[src/rtl/bcd_updown_seg_scan_pkg.sv]
// bcd_updown_seg_scan_pkg: glyph constants, digit width and digit-select helper
package bcd_updown_seg_scan_pkg;
    localparam int BCD_W      = 4;
    localparam int MAX_DIGITS = 8;

    localparam logic [6:0] SEG_0     = 7'b1111110;
    localparam logic [6:0] SEG_1     = 7'b0110000;
    localparam logic [6:0] SEG_2     = 7'b1101101;
    localparam logic [6:0] SEG_3     = 7'b1111001;
    localparam logic [6:0] SEG_4     = 7'b0110011;
    localparam logic [6:0] SEG_5     = 7'b1011011;
    localparam logic [6:0] SEG_6     = 7'b1011111;
    localparam logic [6:0] SEG_7     = 7'b1110000;
    localparam logic [6:0] SEG_8     = 7'b1111111;
    localparam logic [6:0] SEG_9     = 7'b1111011;
    localparam logic [6:0] SEG_BLANK = 7'b0000000;

    function automatic logic [MAX_DIGITS-1:0] digit_mask(input logic [2:0] idx);
        return MAX_DIGITS'(1) << idx;
    endfunction
endpackage

[src/rtl/bcd_updown_seg_scan_seg7.sv]
// bcd_to_seg7: combinational BCD to active-high abcdefg glyph decoder
module bcd_to_seg7
    import bcd_updown_seg_scan_pkg::*;
(
    input  logic [BCD_W-1:0] bcd,
    output logic [6:0]       seg
);
    // Table lookup; non-BCD codes show a blank digit
    always_comb begin
        case (bcd)
            4'd0:    seg = SEG_0;
            4'd1:    seg = SEG_1;
            4'd2:    seg = SEG_2;
            4'd3:    seg = SEG_3;
            4'd4:    seg = SEG_4;
            4'd5:    seg = SEG_5;
            4'd6:    seg = SEG_6;
            4'd7:    seg = SEG_7;
            4'd8:    seg = SEG_8;
            4'd9:    seg = SEG_9;
            default: seg = SEG_BLANK;
        endcase
    end
endmodule

[src/rtl/bcd_updown_seg_scan.sv]
// bcd_updown_seg_scan: prescaled BCD up/down counter with load, wrap pulse and scanned 7-segment drive
module bcd_updown_seg_scan
    import bcd_updown_seg_scan_pkg::*;
#(
    parameter int DIGITS      = 4,
    parameter int PRESCALE    = 12000000,
    parameter int REFRESH_DIV = 12000,
    parameter bit ACTIVE_LOW  = 1
)(
    input  logic                    clk,
    input  logic                    rst_n,
    input  logic                    en,
    input  logic                    up_dn,
    input  logic                    load,
    input  logic [BCD_W*DIGITS-1:0] load_val,
    output logic [BCD_W*DIGITS-1:0] count,
    output logic                    wrap,
    output logic [6:0]              seg,
    output logic [DIGITS-1:0]       an
);
    localparam int CW = BCD_W * DIGITS;
    localparam int PW = PRESCALE > 1 ? $clog2(PRESCALE) : 1;
    localparam int RW = REFRESH_DIV > 1 ? $clog2(REFRESH_DIV) : 1;
    localparam int SW = DIGITS > 1 ? $clog2(DIGITS) : 1;

    logic [PW-1:0]         presc;
    logic [RW-1:0]         refresh;
    logic [SW-1:0]         scan_idx;
    logic [CW-1:0]         count_nxt;
    logic [CW-1:0]         load_clean;
    logic                  wrap_nxt;
    logic                  chain;
    logic [BCD_W-1:0]      d;
    logic [BCD_W-1:0]      cur_digit;
    logic [6:0]            glyph;
    logic [MAX_DIGITS-1:0] mask;
    logic                  step;
    logic                  refresh_tc;

    assign step       = en && (presc == PW'(PRESCALE - 1));
    assign refresh_tc = refresh == RW'(REFRESH_DIV - 1);
    assign cur_digit  = count[scan_idx * BCD_W +: BCD_W];
    assign mask       = digit_mask(3'(scan_idx));

    // Ripple a step through the digits; a carry/borrow out of the top digit is a wrap.
    // Non-BCD load nibbles are forced to 0 so the count never holds an illegal code.
    always_comb begin
        count_nxt  = count;
        load_clean = '0;
        chain      = 1'b1;
        d          = '0;
        for (int i = 0; i < DIGITS; i++) begin
            d = count[i*BCD_W +: BCD_W];
            if (chain)
                count_nxt[i*BCD_W +: BCD_W] = up_dn ? (d == 4'd9 ? 4'd0 : d + 4'd1)
                                                    : (d == 4'd0 ? 4'd9 : d - 4'd1);
            chain = chain && (up_dn ? d == 4'd9 : d == 4'd0);
            load_clean[i*BCD_W +: BCD_W] = load_val[i*BCD_W +: BCD_W] > 4'd9 ? 4'd0
                                                                            : load_val[i*BCD_W +: BCD_W];
        end
        wrap_nxt = chain;
    end

    // Count register: load beats enable, wrap pulses only on a real step
    always_ff @(posedge clk or negedge rst_n) begin
        if (!rst_n) begin
            count <= '0;
            presc <= '0;
            wrap  <= 1'b0;
        end else begin
            wrap <= 1'b0;
            if (load) begin
                count <= load_clean;
                presc <= '0;
            end else if (en) begin
                presc <= step ? '0 : presc + 1'b1;
                if (step) begin
                    count <= count_nxt;
                    wrap  <= wrap_nxt;
                end
            end
        end
    end

    // Free-running refresh timer advancing the selected digit
    always_ff @(posedge clk or negedge rst_n) begin
        if (!rst_n) begin
            refresh  <= '0;
            scan_idx <= '0;
        end else begin
            refresh <= refresh_tc ? '0 : refresh + 1'b1;
            if (refresh_tc)
                scan_idx <= (DIGITS == 1 || scan_idx == SW'(DIGITS - 1)) ? '0 : scan_idx + 1'b1;
        end
    end

    bcd_to_seg7 u_seg7 (
        .bcd (cur_digit),
        .seg (glyph)
    );

    // Display registers; board polarity is applied only here
    always_ff @(posedge clk or negedge rst_n) begin
        if (!rst_n) begin
            seg <= ACTIVE_LOW ? ~SEG_0 : SEG_0;
            an  <= ACTIVE_LOW ? ~DIGITS'(1) : DIGITS'(1);
        end else begin
            seg <= ACTIVE_LOW ? ~glyph : glyph;
            an  <= ACTIVE_LOW ? ~mask[DIGITS-1:0] : mask[DIGITS-1:0];
        end
    end
endmodule
[config.mk]
export PLATFORM = ihp-sg13g2
export DESIGN_NAME = bcd_updown_seg_scan
export DESIGN_NICKNAME = d
export VERILOG_FILES = /design/src/rtl/bcd_updown_seg_scan_pkg.sv /design/src/rtl/bcd_updown_seg_scan_seg7.sv /design/src/rtl/bcd_updown_seg_scan.sv
export SDC_FILE = /design/constraint.sdc
export NUM_CORES = 1
export LEC_CHECK = 0
export BUFFER_PORTS_ARGS = -buffer_cell sg13g2_buf_2
export CORE_ASPECT_RATIO = 0.75
export CORE_MARGIN = 22
export CORE_UTILIZATION = 30
export DETAILED_ROUTE_END_ITERATION = 8
export PLACE_DENSITY = 0.46
export SLEW_MARGIN = 20
export SYNTH_ARGS = -nofsm -noshare
export SYNTH_HDL_FRONTEND = slang
export SYNTH_SLANG_ARGS = --single-unit
[constraint.sdc]
create_clock -name clk -period 2 [get_ports clk]
set_input_delay 0.2 -clock clk [delete_from_list [all_inputs] [get_ports clk]]
set_output_delay 0.2 -clock clk [all_outputs]
set_load 0.005 [all_outputs]
After elaboration in Yosys (flattened, before gate mapping)
Memories as Yosys holds them, arrays and structs flattened.
Cells that the tools add are included.
{"block": "word_totals", "ff_bits": 68, "latchBits": 0, "ramBits": 0, "romBits": 112, "input_bits": 21, "out_inout_bits": 28, "wordCells": 88, "memories": 1}
{"block": "op_classes", "n_addsub": 11, "n_mul": 0, "div_mod_pow": 0, "n_lt_le_gt_ge": 4, "n_eq_ne": 7, "shifts": 2, "mux": 34, "bitwise": 2, "n_reduce_logical": 17}
{"memory": "(name not given)", "words": 16, "width": 7, "read_ports": 1, "rd_clocked_by_memory_dff": 0, "write_ports": 0, "line_no": "bcd_updown_seg_scan_seg7.sv:10", "source": "case (bcd)"}
{"operator": "2-to-1 mux 4 bit", "n": 19}
{"operator": "2-to-1 mux 24 bit", "n": 3}
{"operator": "2-to-1 mux 16 bit", "n": 3}
{"operator": "adder 24 x 1 -> 24 bit (second input constant)", "n": 1}
{"operator": "equality test 24 bit (second input constant)", "n": 1}
{"operator": "adder 4 x 1 -> 4 bit (second input constant)", "n": 4}
{"operator": "equality test 4 bit (second input constant)", "n": 4}
{"operator": "greater-than comparator 4 bit (second input constant)", "n": 4}
{"operator": "zero test 4 bit", "n": 4}
{"operator": "variable part select 16 x 5 -> 4 bit", "n": 1}
{"operator": "subtractor 4 x 1 -> 4 bit (second input constant)", "n": 4}
{"operator": "adder 14 x 1 -> 14 bit (second input constant)", "n": 1}
{"operator": "equality test 14 bit (second input constant)", "n": 1}
{"operator": "2-to-1 mux 14 bit", "n": 1}
{"operator": "nonzero test 2 bit", "n": 5}
{"operator": "AND reduction 3 bit", "n": 3}
{"operator": "2-to-1 mux 1 bit", "n": 7}
{"operator": "inverter 7 bit", "n": 1}
{"operator": "logical AND 1 bit", "n": 4}
{"operator": "inverter 4 bit", "n": 1}
{"operator": "<< shifter 1 x 2 -> 4 bit (first input constant)", "n": 1}
{"operator": "adder 2 x 1 -> 2 bit (second input constant)", "n": 1}
{"operator": "equality test 2 bit (second input constant)", "n": 1}
{"operator": "2-to-1 mux 2 bit", "n": 1}
{"operator": "AND reduction 2 bit", "n": 1}

Logic depth before layout (Yosys ltp)
Gate-level depths: netlist (run 1).
{"block": "depth", "word_depth": 8, "ltp_mapped": 8, "depth_no_buf": 6}

By module
Synthesis (run 1) repeated with hierarchy kept, for this count alone.
{"block": "hier_totals", "hier_cells": 481, "area_unflattened_um2": 7520.5}
{"mod": "bcd_updown_seg_scan", "instances": 1, "cells_each": 458, "area_per_inst_um2": 7319.1, "seq_area_each_um2": 3331.2}
{"mod": "bcd_to_seg7", "instances": 1, "cells_each": 23, "area_per_inst_um2": 201.4, "seq_area_each_um2": 0.0}

Least setup slack after synthesis (run 1)
OpenSTA, ideal clock, no wires.
{"block": "synth_path", "kind": "register -> register", "from": "register presc[17]", "to": "register count[15]", "setup_ns": 0.128, "arrival_time_ns": 1.279, "required_ns": 1.872, "path_slack_ns": 0.593, "stages_incl_launch_ff": 9, "n_path_buf": 2, "period_less_slack_ns": 1.407, "cell_sequence": "dfrbpq_1 -> and3_1 -> and4_1 -> buf_2 -> nand3_1 -> buf_2 -> nor4_2 -> mux2_1 -> o21ai_1"}
{"block": "synth_via", "elab_chain_len": 4}
{"element": "start: declaration", "line_no": "bcd_updown_seg_scan.sv:26", "source": "logic [PW-1:0] presc;"}
{"element": "start signal: assignment", "line_no": "bcd_updown_seg_scan.sv:76", "source": "presc <= step ? '0 : presc + 1'b1;"}
{"element": "equality test 24 bit", "line_no": "bcd_updown_seg_scan.sv:40", "source": "assign step = en && (presc == PW'(PRESCALE - 1));"}
{"element": "logical AND 1 bit", "line_no": "bcd_updown_seg_scan.sv:40"}
{"element": "nonzero test 2 bit (no line)"}
{"element": "AND reduction 3 bit (no line)"}
{"element": "end signal: assignment", "line_no": "bcd_updown_seg_scan.sv:73", "source": "count <= load_clean;"}
{"element": "end signal: assignment", "line_no": "bcd_updown_seg_scan.sv:78", "source": "count <= count_nxt;"}
{"element": "end: declaration", "line_no": "bcd_updown_seg_scan.sv:16", "source": "output logic [BCD_W*DIGITS-1:0] count,"}
Every way passes these cells.
A chain may end at the register's enable or synchronous reset.

Final worst setup path (run 1)
{"block": "layout_path", "from": "register presc[17]", "to": "register count[13]"}
The elaborated chain is that of the path after synthesis.

==> results of run 1 <==
layout make-up:
type,count,area [sq um],share of cell area
Timing Repair Buffer,92,755,0.0879
Sequential cell,68,3330,0.388
Inverter,28,152,0.0178
Multi-Input combinational cell,331,3530,0.411
Clock buffer,17,749,0.0873
Clock inverter,12,65.3,0.00761
per-stage QoR:
step | hold slack (ps) | cells | total power, W | area, sq um | util
6_report | 78.8 | 548 | 0.00391 | 8590 | 0.360
4_1_cts | 67.1 | 548 | 0.00396 | 8590 | 0.360
3_5_place_dp | 275 | 519 | 0.00222 | 7770 | 0.325
3_3_place_gp | 271 | 519 | 0.00222 | 7770 | 0.325
2_1_floorplan | 260 | 464 | 0.00210 | 7340 | -
5_1_grt | 42.9 | 548 | 0.00405 | 8590 | 0.360
flip-flops by register name, summed over array words and instances (netlist names):
name,flops
seg,7
count,16
refresh,14
wrap,1
presc,24
scan_idx,2
an,4
logic make-up (layout without fill, tap and decap cells):
logic type      Yosys count  in the layout
xor+xnor                 39             39
buf+inv                  65            149
compound gates           85             85
flops                    68             68
simple gates            188            188
mux                      19             19
routing by layer:
metal / global-route usage / up-vias / part of all wire
Metal1: - / 1809 / -
Metal5: 0 / - / 0
Metal2: 0.116 / 1485 / 0.51
Metal3: 0.0849 / 26 / 0.48
Metal4: 0 / 0 / 0.0045
synth_stat cells:
master         number
xnor2_1            22
nand2b_1            8
nor4_1              4
nand3b_1            7
nor2b_1             9
nand4_1            15
nor2_2              1
mux4_1              4
nor3_1             19
buf_1              25
nor4_2              1
o21ai_1            45
buf_4               5
nor3_2              3
dlygate4sd2_1       2
nand3_1            24
inv_1              28
a221oi_1            4
nand2_1            24
xor2_1             17
and4_1              3
a22oi_1             8
dfrbpq_1           68
nor2_1             47
mux2_1             15
and2_1             10
a21o_1              6
or2_1               7
and3_1              5
buf_2               5
or3_2               1
a21oi_1            22
critical path: stages (launching register included):
cell and delay [ps]:
dfrbpq_1 230, and3_1 160, and4_1 230, nand3_1 240, nor4_2 330, mux2_1 230, o21ai_1 80
power groups by stage:
stage          sequential, W  clock, W  combinational (W)
2_1_floorplan        0.00192         0           0.000178
3_3_place_gp         0.00194         0           0.000281
3_5_place_dp         0.00194         0           0.000283
4_1_cts              0.00192   0.00175           0.000285
5_1_grt              0.00193   0.00181           0.000316
6_report             0.00192   0.00171           0.000279
how the worst max path moves through the flow:
stage / from / depth (start not counted) / to
after global placement: presc[5]$_DFFE_PN0P_ / 6 / count[14]$_DFFE_PN0P_
after CTS: presc[5]$_DFFE_PN0P_ / 6 / count[13]$_DFFE_PN0P_
after detailed placement: presc[5]$_DFFE_PN0P_ / 6 / count[14]$_DFFE_PN0P_
after floorplan: presc[17]$_DFFE_PN0P_ / 8 / count[15]$_DFFE_PN0P_
final: presc[17]$_DFFE_PN0P_ / 6 / count[13]$_DFFE_PN0P_
after global routing: presc[5]$_DFFE_PN0P_ / 6 / count[13]$_DFFE_PN0P_
==> impl_summary.log, run 1 <==
[metrics] number of cells on the worst hold path: 3
[metrics] static leakage: 999 nW
[metrics] initial detailed-routing violation count: 138
[metrics] pin count of the biggest net entering global routing: 17
[metrics] share of the synthesized area in compound gates (AO/OA/AOI/OAI): 0.113
[metrics] clock network fraction of design power: 0.438
[metrics] Yosys reg bits: slightly below 70
[metrics] drt via density: 6.06
[metrics] critical register-to-register path startpoint: presc[17]$_DFFE_PN0P_
[metrics] initial antenna violation count: 0
[metrics] mux share of post-synthesis cell area: 0.0578
[metrics] fill cell instance count of the final layout: 1531
[metrics] number of clock sinks seen by CTS: 68
[metrics] largest cells by area after synthesis: dfrbpq_1, o21ai_1, nor2_1
[metrics] signal arrival time at the worst endpoint: 1790 ps
[metrics] count of boundary I/O pins: 49
[metrics] Period Utilization, post-route: 0.815
[metrics] number of input and output port buffers inserted: 48
[metrics] hold bufs inserted after CTS: 0
[metrics] sequential fraction of the synthesis area: 0.454
[metrics] syn avg cell area: approximately 16 sq um
[metrics] post-CTS setup buffer count: 0
[metrics] maximum level of the CTS H-tree: 4
[metrics] Site Rows: 35
[metrics] clock-pin slew reported for the worst setup and hold paths after clock tree synthesis: 30 ps
[metrics] total vias in the final route: 3320
[metrics] number of cells produced by synthesis: ~460
[metrics] setup clock skew after layout: 12.5 ps
[metrics] routed wire length per instance: 25.8 microns
[metrics] number of nets with antenna violations after detailed routing: 0
[metrics] number of nets in the synthesized netlist: 485
[metrics] most common cell after layout, fill and taps aside: dfrbpq_1
[metrics] number of buffers between clock root and the deepest sink: 2
[metrics] CP required: 2160 ps
[metrics] PnR worst setup slack: between 300 and 400 ps
[metrics] Reg2Reg Capture Point: count[13]$_DFFE_PN0P_
[metrics] pre-CTS worst setup slack: 332 ps
[metrics] run status: complete, but fails checks
[metrics] start point of the worst hold path: load_val[14]
[metrics] Final Setup Violations: 0
[metrics] growth of design area from synthesis to finish: 16.9%
[metrics] wl on Metal2: a little over 7000 microns
[metrics] die span in x: 225 microns
[metrics] number of pins with negative max-slew slack in the final report: 0
[metrics] post-synthesis cell area: 7340 sq um
[metrics] nature of the critical path startpoint: register
[metrics] final total negative setup slack: 0 ps
[metrics] post-CTS resize count: 0
[metrics] initial standard-cell utilization of the core: 0.308
[metrics] Metal4 Wirelength: 64 microns
[metrics] Synth area leader: dfrbpq_1
[metrics] Core Region: approximately 24000 sq um
[metrics] worst vdd ir: 6610 uV
[metrics] number of max-fanout violations in the final report: 1
[metrics] number of optimization iterations in the first detailed-route pass: 4
[metrics] dominant combinational cell family by area after synthesis: simple AND/OR/NAND/NOR gates
[metrics] count of unique library cells instantiated by Yosys: 32
[metrics] last weighted congestion value of the routability-driven placer: ~0.5
[metrics] Max-Cap Viols: 0
[metrics] P_sw: 0.000686 W
[metrics] Hold Fails Final Rpt: 0
[metrics] total length of routed Metal3 wires: 6840 microns
[metrics] Clock Root Buffer: buf_8
[metrics] Detailed Route WL: between 10000 and 15000 microns
[metrics] Synth top area share: 0.454
[metrics] diode count: 0
[metrics] Yosys warning total: 1
[metrics] startpoint-to-endpoint class of the critical path: reg -> reg
[metrics] fraction of power spent switching nets: 0.175
[metrics] net total in the final layout: 559
[metrics] number of global-route vias before repair: 3533
[metrics] worst-skew pair later-pin latency: 300 ps
[metrics] critical path fanouts, max: 6
[metrics] Reg2Reg Setup Slack: approximately 370 ps
[metrics] fraction of the mapped netlist area in simple logic gates: 0.233
[metrics] min Tclk post-route: 1630 ps
[metrics] total DRC errors in the routed layout: 0
[metrics] share of cells above drive strength 1: 0.130
[metrics] total congestion overflow: 0
[metrics] first-pass GRT wire length: 22600 microns
[metrics] reg2reg path depth: 6
[metrics] upper clock frequency limit: 614 MHz
[metrics] die height: 180 microns
[metrics] Total GRT Usage: 0.0493
[metrics] xor-xnor portion of the synthesized cell area: 0.0771
[metrics] setup repair after global routing missed its margin: false
[metrics] Gate power share: 0.071
[metrics] terminating pin of the worst hold path: count[14]$_DFFE_PN0P_
[metrics] violated checks: max-fanout violations
[metrics] Inserted Clock Buffers: 17
[metrics] die area: ~40000 sq um
[metrics] worst slew pin tran: between 400 and 500 ps
[metrics] HPWL after DPL: 10900 microns
[metrics] Internal Pwr Total: 0.00323 W
[metrics] Pwr Density: around 460 nW/um^2
[metrics] CTS tree: built
[metrics] Slew HR: 0.836
[metrics] Hold Crit Class: in -> reg
[metrics] tap cell instance count: 0
[metrics] CP endpoint kind: register
[metrics] portion of total power attributed to sequential cells: 0.491
[metrics] top library cells by usage in the layout, fill and taps aside: dfrbpq_1, buf_2, nor2_1, o21ai_1, buf_1
No activity file was read; power rests on OpenSTA's default activity.
==> run 2: changes to the inputs <==
Settings changed: ABC_AREA set to 1, PLACE_DENSITY 0.46 to 0.48.
Clock period 2 ns to 1.4 ns, I/O delays scaled along.
==> impl_summary.log, run 2 <==
[metrics] CTS tree: built
[metrics] CP required: 1560 ps (-600 ps)
[metrics] number of nets with antenna violations after detailed routing: 0 (unchanged)
[metrics] Site Rows: 34 (-2.9%)
[metrics] total vias in the final route: 3654 (+10%)
[metrics] fraction of power spent switching nets: 0.188 (+0.0126)
[metrics] register ranked first by flip-flop count: presc
[metrics] sequential fraction of the synthesis area: 0.478 (+0.0247)
[metrics] Hold Crit Class: in -> reg
[metrics] post-layout power: 0.00576 W (+47%)
[metrics] total length of routed Metal3 wires: 7310 microns (+6.8%)
[metrics] growth of design area from synthesis to finish: 24.4%
[metrics] Final Setup Violations: 0 (unchanged)
[metrics] number of clock sinks seen by CTS: 68 (unchanged)
[metrics] most common cell after layout, fill and taps aside: inv_1
[metrics] portion of total power attributed to sequential cells: 0.490 (about the same)
[metrics] biggest regs: presc (24), count (16), refresh (14)
[metrics] upper clock frequency limit: 755 MHz (+23%)
[metrics] violated checks: max-fanout violations
[metrics] run status: complete, but fails checks
[metrics] total DRC errors in the routed layout: 0 (unchanged)
[metrics] Yosys reg bits: 68 (unchanged)
[metrics] setup repair after global routing missed its margin: true
[metrics] static leakage: 908 nW (-9.2%)
[metrics] Slew HR: 0.891 (+0.0552)
[metrics] die span in x: 220 microns (-2.1%)
[metrics] share of cells above drive strength 1: 0.184 (+0.0544)
[metrics] post-synthesis cell area: 6970 sq um (-5.2%)
[metrics] last weighted congestion value of the routability-driven placer: 0.510 (+1.5%)
[metrics] Metal4 Wirelength: 170 microns (+170%)
[metrics] Hold Fails Final Rpt: 0 (unchanged)
[metrics] number of global-route vias before repair: 3771 (+6.7%)
[metrics] xor-xnor portion of the synthesized cell area: 0.0208 (-0.0562)
[metrics] number of optimization iterations in the first detailed-route pass: 4 (unchanged)
[metrics] setup clock skew after layout: 2.40 ps (-10.1 ps)
[metrics] fraction of the mapped netlist area in simple logic gates: 0.295 (+0.0622)
[metrics] initial detailed-routing violation count: 117 (-15%)
[metrics] Max-Cap Viols: 0 (unchanged)
[metrics] mux share of post-synthesis cell area: 0 (-0.0578)
[metrics] number of max-fanout violations in the final report: 1 (unchanged)
[metrics] diode count: 0 (unchanged)
[metrics] number of input and output port buffers inserted: 48 (unchanged)
[metrics] share of the synthesized area in compound gates (AO/OA/AOI/OAI): 0.131 (+0.0181)
[metrics] die area: 38700 sq um (-4.0%)
[metrics] Synth Flop Type: dfrbpq_1
[metrics] largest cells by area after synthesis: dfrbpq_1, nand2_1, o21ai_1
[metrics] # placed instances: 594 (+14%)
[metrics] worst-skew pair later-pin latency: 290 ps (about the same)
[metrics] pin count of the biggest net entering global routing: 17 (unchanged)
[metrics] top library cells by usage in the layout, fill and taps aside: inv_1, nand2_1, dfrbpq_1, buf_2
[metrics] number of buffers between clock root and the deepest sink: 2 (unchanged)
[metrics] number of cells produced by synthesis: 514 (+11%)
[metrics] initial standard-cell utilization of the core: 0.309 (+0.000903)
[metrics] worst slew pin tran: 273 ps (-138 ps)
[metrics] most common library cells after synthesis: nand2_1, inv_1, dfrbpq_1, nor2_1, o21ai_1
[metrics] pre-CTS worst setup slack: -1.90 ps (-334 ps)
[metrics] signal arrival time at the worst endpoint: 1490 ps (-300 ps)
[metrics] die height: 176 microns (-2.0%)
[metrics] startpoint-to-endpoint class of the critical path: reg -> reg
[metrics] Period Utilization, post-route: 0.946 (+0.131)
[metrics] Total GRT Usage: 0.0530 (+0.00368)
[metrics] Synth area leader: dfrbpq_1
[metrics] max reg flops: 24 (unchanged)
[metrics] maximum level of the CTS H-tree: 4 (unchanged)
[metrics] clock network fraction of design power: 0.424 (-0.014)
[metrics] first-pass GRT wire length: 23600 microns (+4.1%)
[metrics] nature of the critical path startpoint: register
[metrics] critical path fanouts, max: 4 (-2)
[metrics] Detailed Route WL: 15000 microns (+5.8%)
[metrics] P_sw: 0.00108 W (+58%)
[metrics] Finished Layout Cells: 636 (+16%)
[metrics] Synth top area share: 0.478 (+0.0247)
[metrics] number of pins with negative max-slew slack in the final report: 0 (unchanged)
[metrics] count of unique library cells instantiated by Yosys: 26 (-19%)
[metrics] Yosys warning total: 1 (unchanged)
[metrics] drt via density: 5.75 (-5.2%)
[metrics] CP endpoint kind: register
[metrics] syn avg cell area: 13.6 sq um (-14%)
[metrics] total congestion overflow: 0 (unchanged)
[metrics] Core Region: 22600 sq um (-5.4%)
[metrics] PnR worst setup slack: 75.7 ps (-294 ps)
[metrics] number of nets in the synthesized netlist: 535 (+10%)
[metrics] dominant combinational cell family by area after synthesis: simple AND/OR/NAND/NOR gates
[metrics] Pwr Density: 665 nW/um^2 (+46%)
[metrics] Inserted Clock Buffers: 17 (unchanged)
[metrics] initial antenna violation count: 0 (unchanged)
[metrics] clock-pin slew reported for the worst setup and hold paths after clock tree synthesis: 30 ps (about the same)
[metrics] routed wire length per instance: 23.5 microns (-8.9%)
[metrics] Internal Pwr Total: 0.00468 W (+45%)
[metrics] Clock Root Buffer: buf_8
[metrics] worst vdd ir: 11700 uV (+78%)
[metrics] count of boundary I/O pins: 49 (unchanged)
[metrics] Gate power share: 0.086 (+0.015)
[metrics] tap cell instance count: 0 (unchanged)
[metrics] wl on Metal2: 7480 microns (+3.4%)
[metrics] fill cell instance count of the final layout: 1474 (-3.7%)
[metrics] HPWL after DPL: 11800 microns (+8.0%)
[metrics] net total in the final layout: 647 (+16%)
[metrics] min Tclk post-route: 1320 ps (-306 ps)
[metrics] top-count cell post-synth: nand2_1
## run 2: changes by cell type after synthesis, sizes merged, moves of 14 or more
cell | previous run | this run
xor2 | 17 | 3
nand2 | 24 | 93
xnor2 | 22 | 7
buf | 35 | 11
inv | 28 | 80
nor2 | 48 | 63
mux2 | 15 | 0
## run 2: cell families after synthesis
group           count (synthesis)
buf+inv                        91
flops                          68
compound gates                 97
xor+xnor                       10
simple gates                  248
## run 2: power by group through the flow
stage          clock (W)  sequential (W)  combinational [W]
6_report         0.00244         0.00282           0.000495
3_5_place_dp           0         0.00284           0.000498
4_1_cts          0.00249         0.00282           0.000501
3_3_place_gp           0         0.00284           0.000501
5_1_grt          0.00258         0.00284           0.000564
2_1_floorplan          0         0.00281           0.000279
## run 2: layout make-up
type | instances | area [sq um] | area share
clock inverters | 12 | 65.3 | 0.00754
repair buffers | 104 | 867 | 0.100
flip-flops and latches | 68 | 3350 | 0.386
multi-input cells | 355 | 3200 | 0.369
clock buffers | 17 | 749 | 0.0865
inverters | 80 | 437 | 0.0505
## run 2: metrics by stage
step           setup TNS, ps  area [sq um]  hold WS [ps]   util
3_5_place_dp           -3.68          7650           277  0.339
5_1_grt                 -208          8670          37.2  0.384
3_3_place_gp               0          7650           271  0.339
6_report                   0          8670          54.4  0.384
2_1_floorplan              0          6970           237      -
4_1_cts                    0          8470          40.1  0.375
## run 2: path summary, 6_finish.rpt
check                                startpoint                    end  slack, ps  cells after the start
max in group asynchronous                 rst_n  refresh[11]$_DFF_PN0_        890                      3
max                        presc[6]$_DFFE_PN0P_  presc[16]$_DFFE_PN0P_         80                     11
min in group asynchronous                 rst_n   presc[0]$_DFFE_PN0P_         80                      1
min                                 load_val[0]   count[0]$_DFFE_PN0P_         50                      3
max reg2reg                presc[6]$_DFFE_PN0P_  presc[16]$_DFFE_PN0P_         80                     11
min reg2reg                refresh[0]$_DFF_PN0_   refresh[0]$_DFF_PN0_        260                      1
## run 2: worst max-delay path, cell delays in order (launching register included)
cell and delay (ps):
dfrbpq_2 190, nand2_2 70, nor2_2 90, nand3_1 150, nor3_2 140, nand3_1 110
buf_4 100, buf_1 70, nor2_2 90, buf_1 90, nor2_1 30, o21ai_1 80
## run 2: repair_timing
item	CTS	global route
setup endpoints to repair	5	29
setup buffers	1	12
hold buffers	0	0
cloned	0	0
resized for setup	1	27
pin swaps	1	15
endpoints found under the hold margin	0	0
## run 2: per-layer routing
metal	part of all wire	vias to the layer above	track usage
Metal1	-	1967	-
Metal2	0.50	1640	0.118
Metal3	0.49	47	0.0963
Metal4	0.011	0	0
Metal5	0	-	0
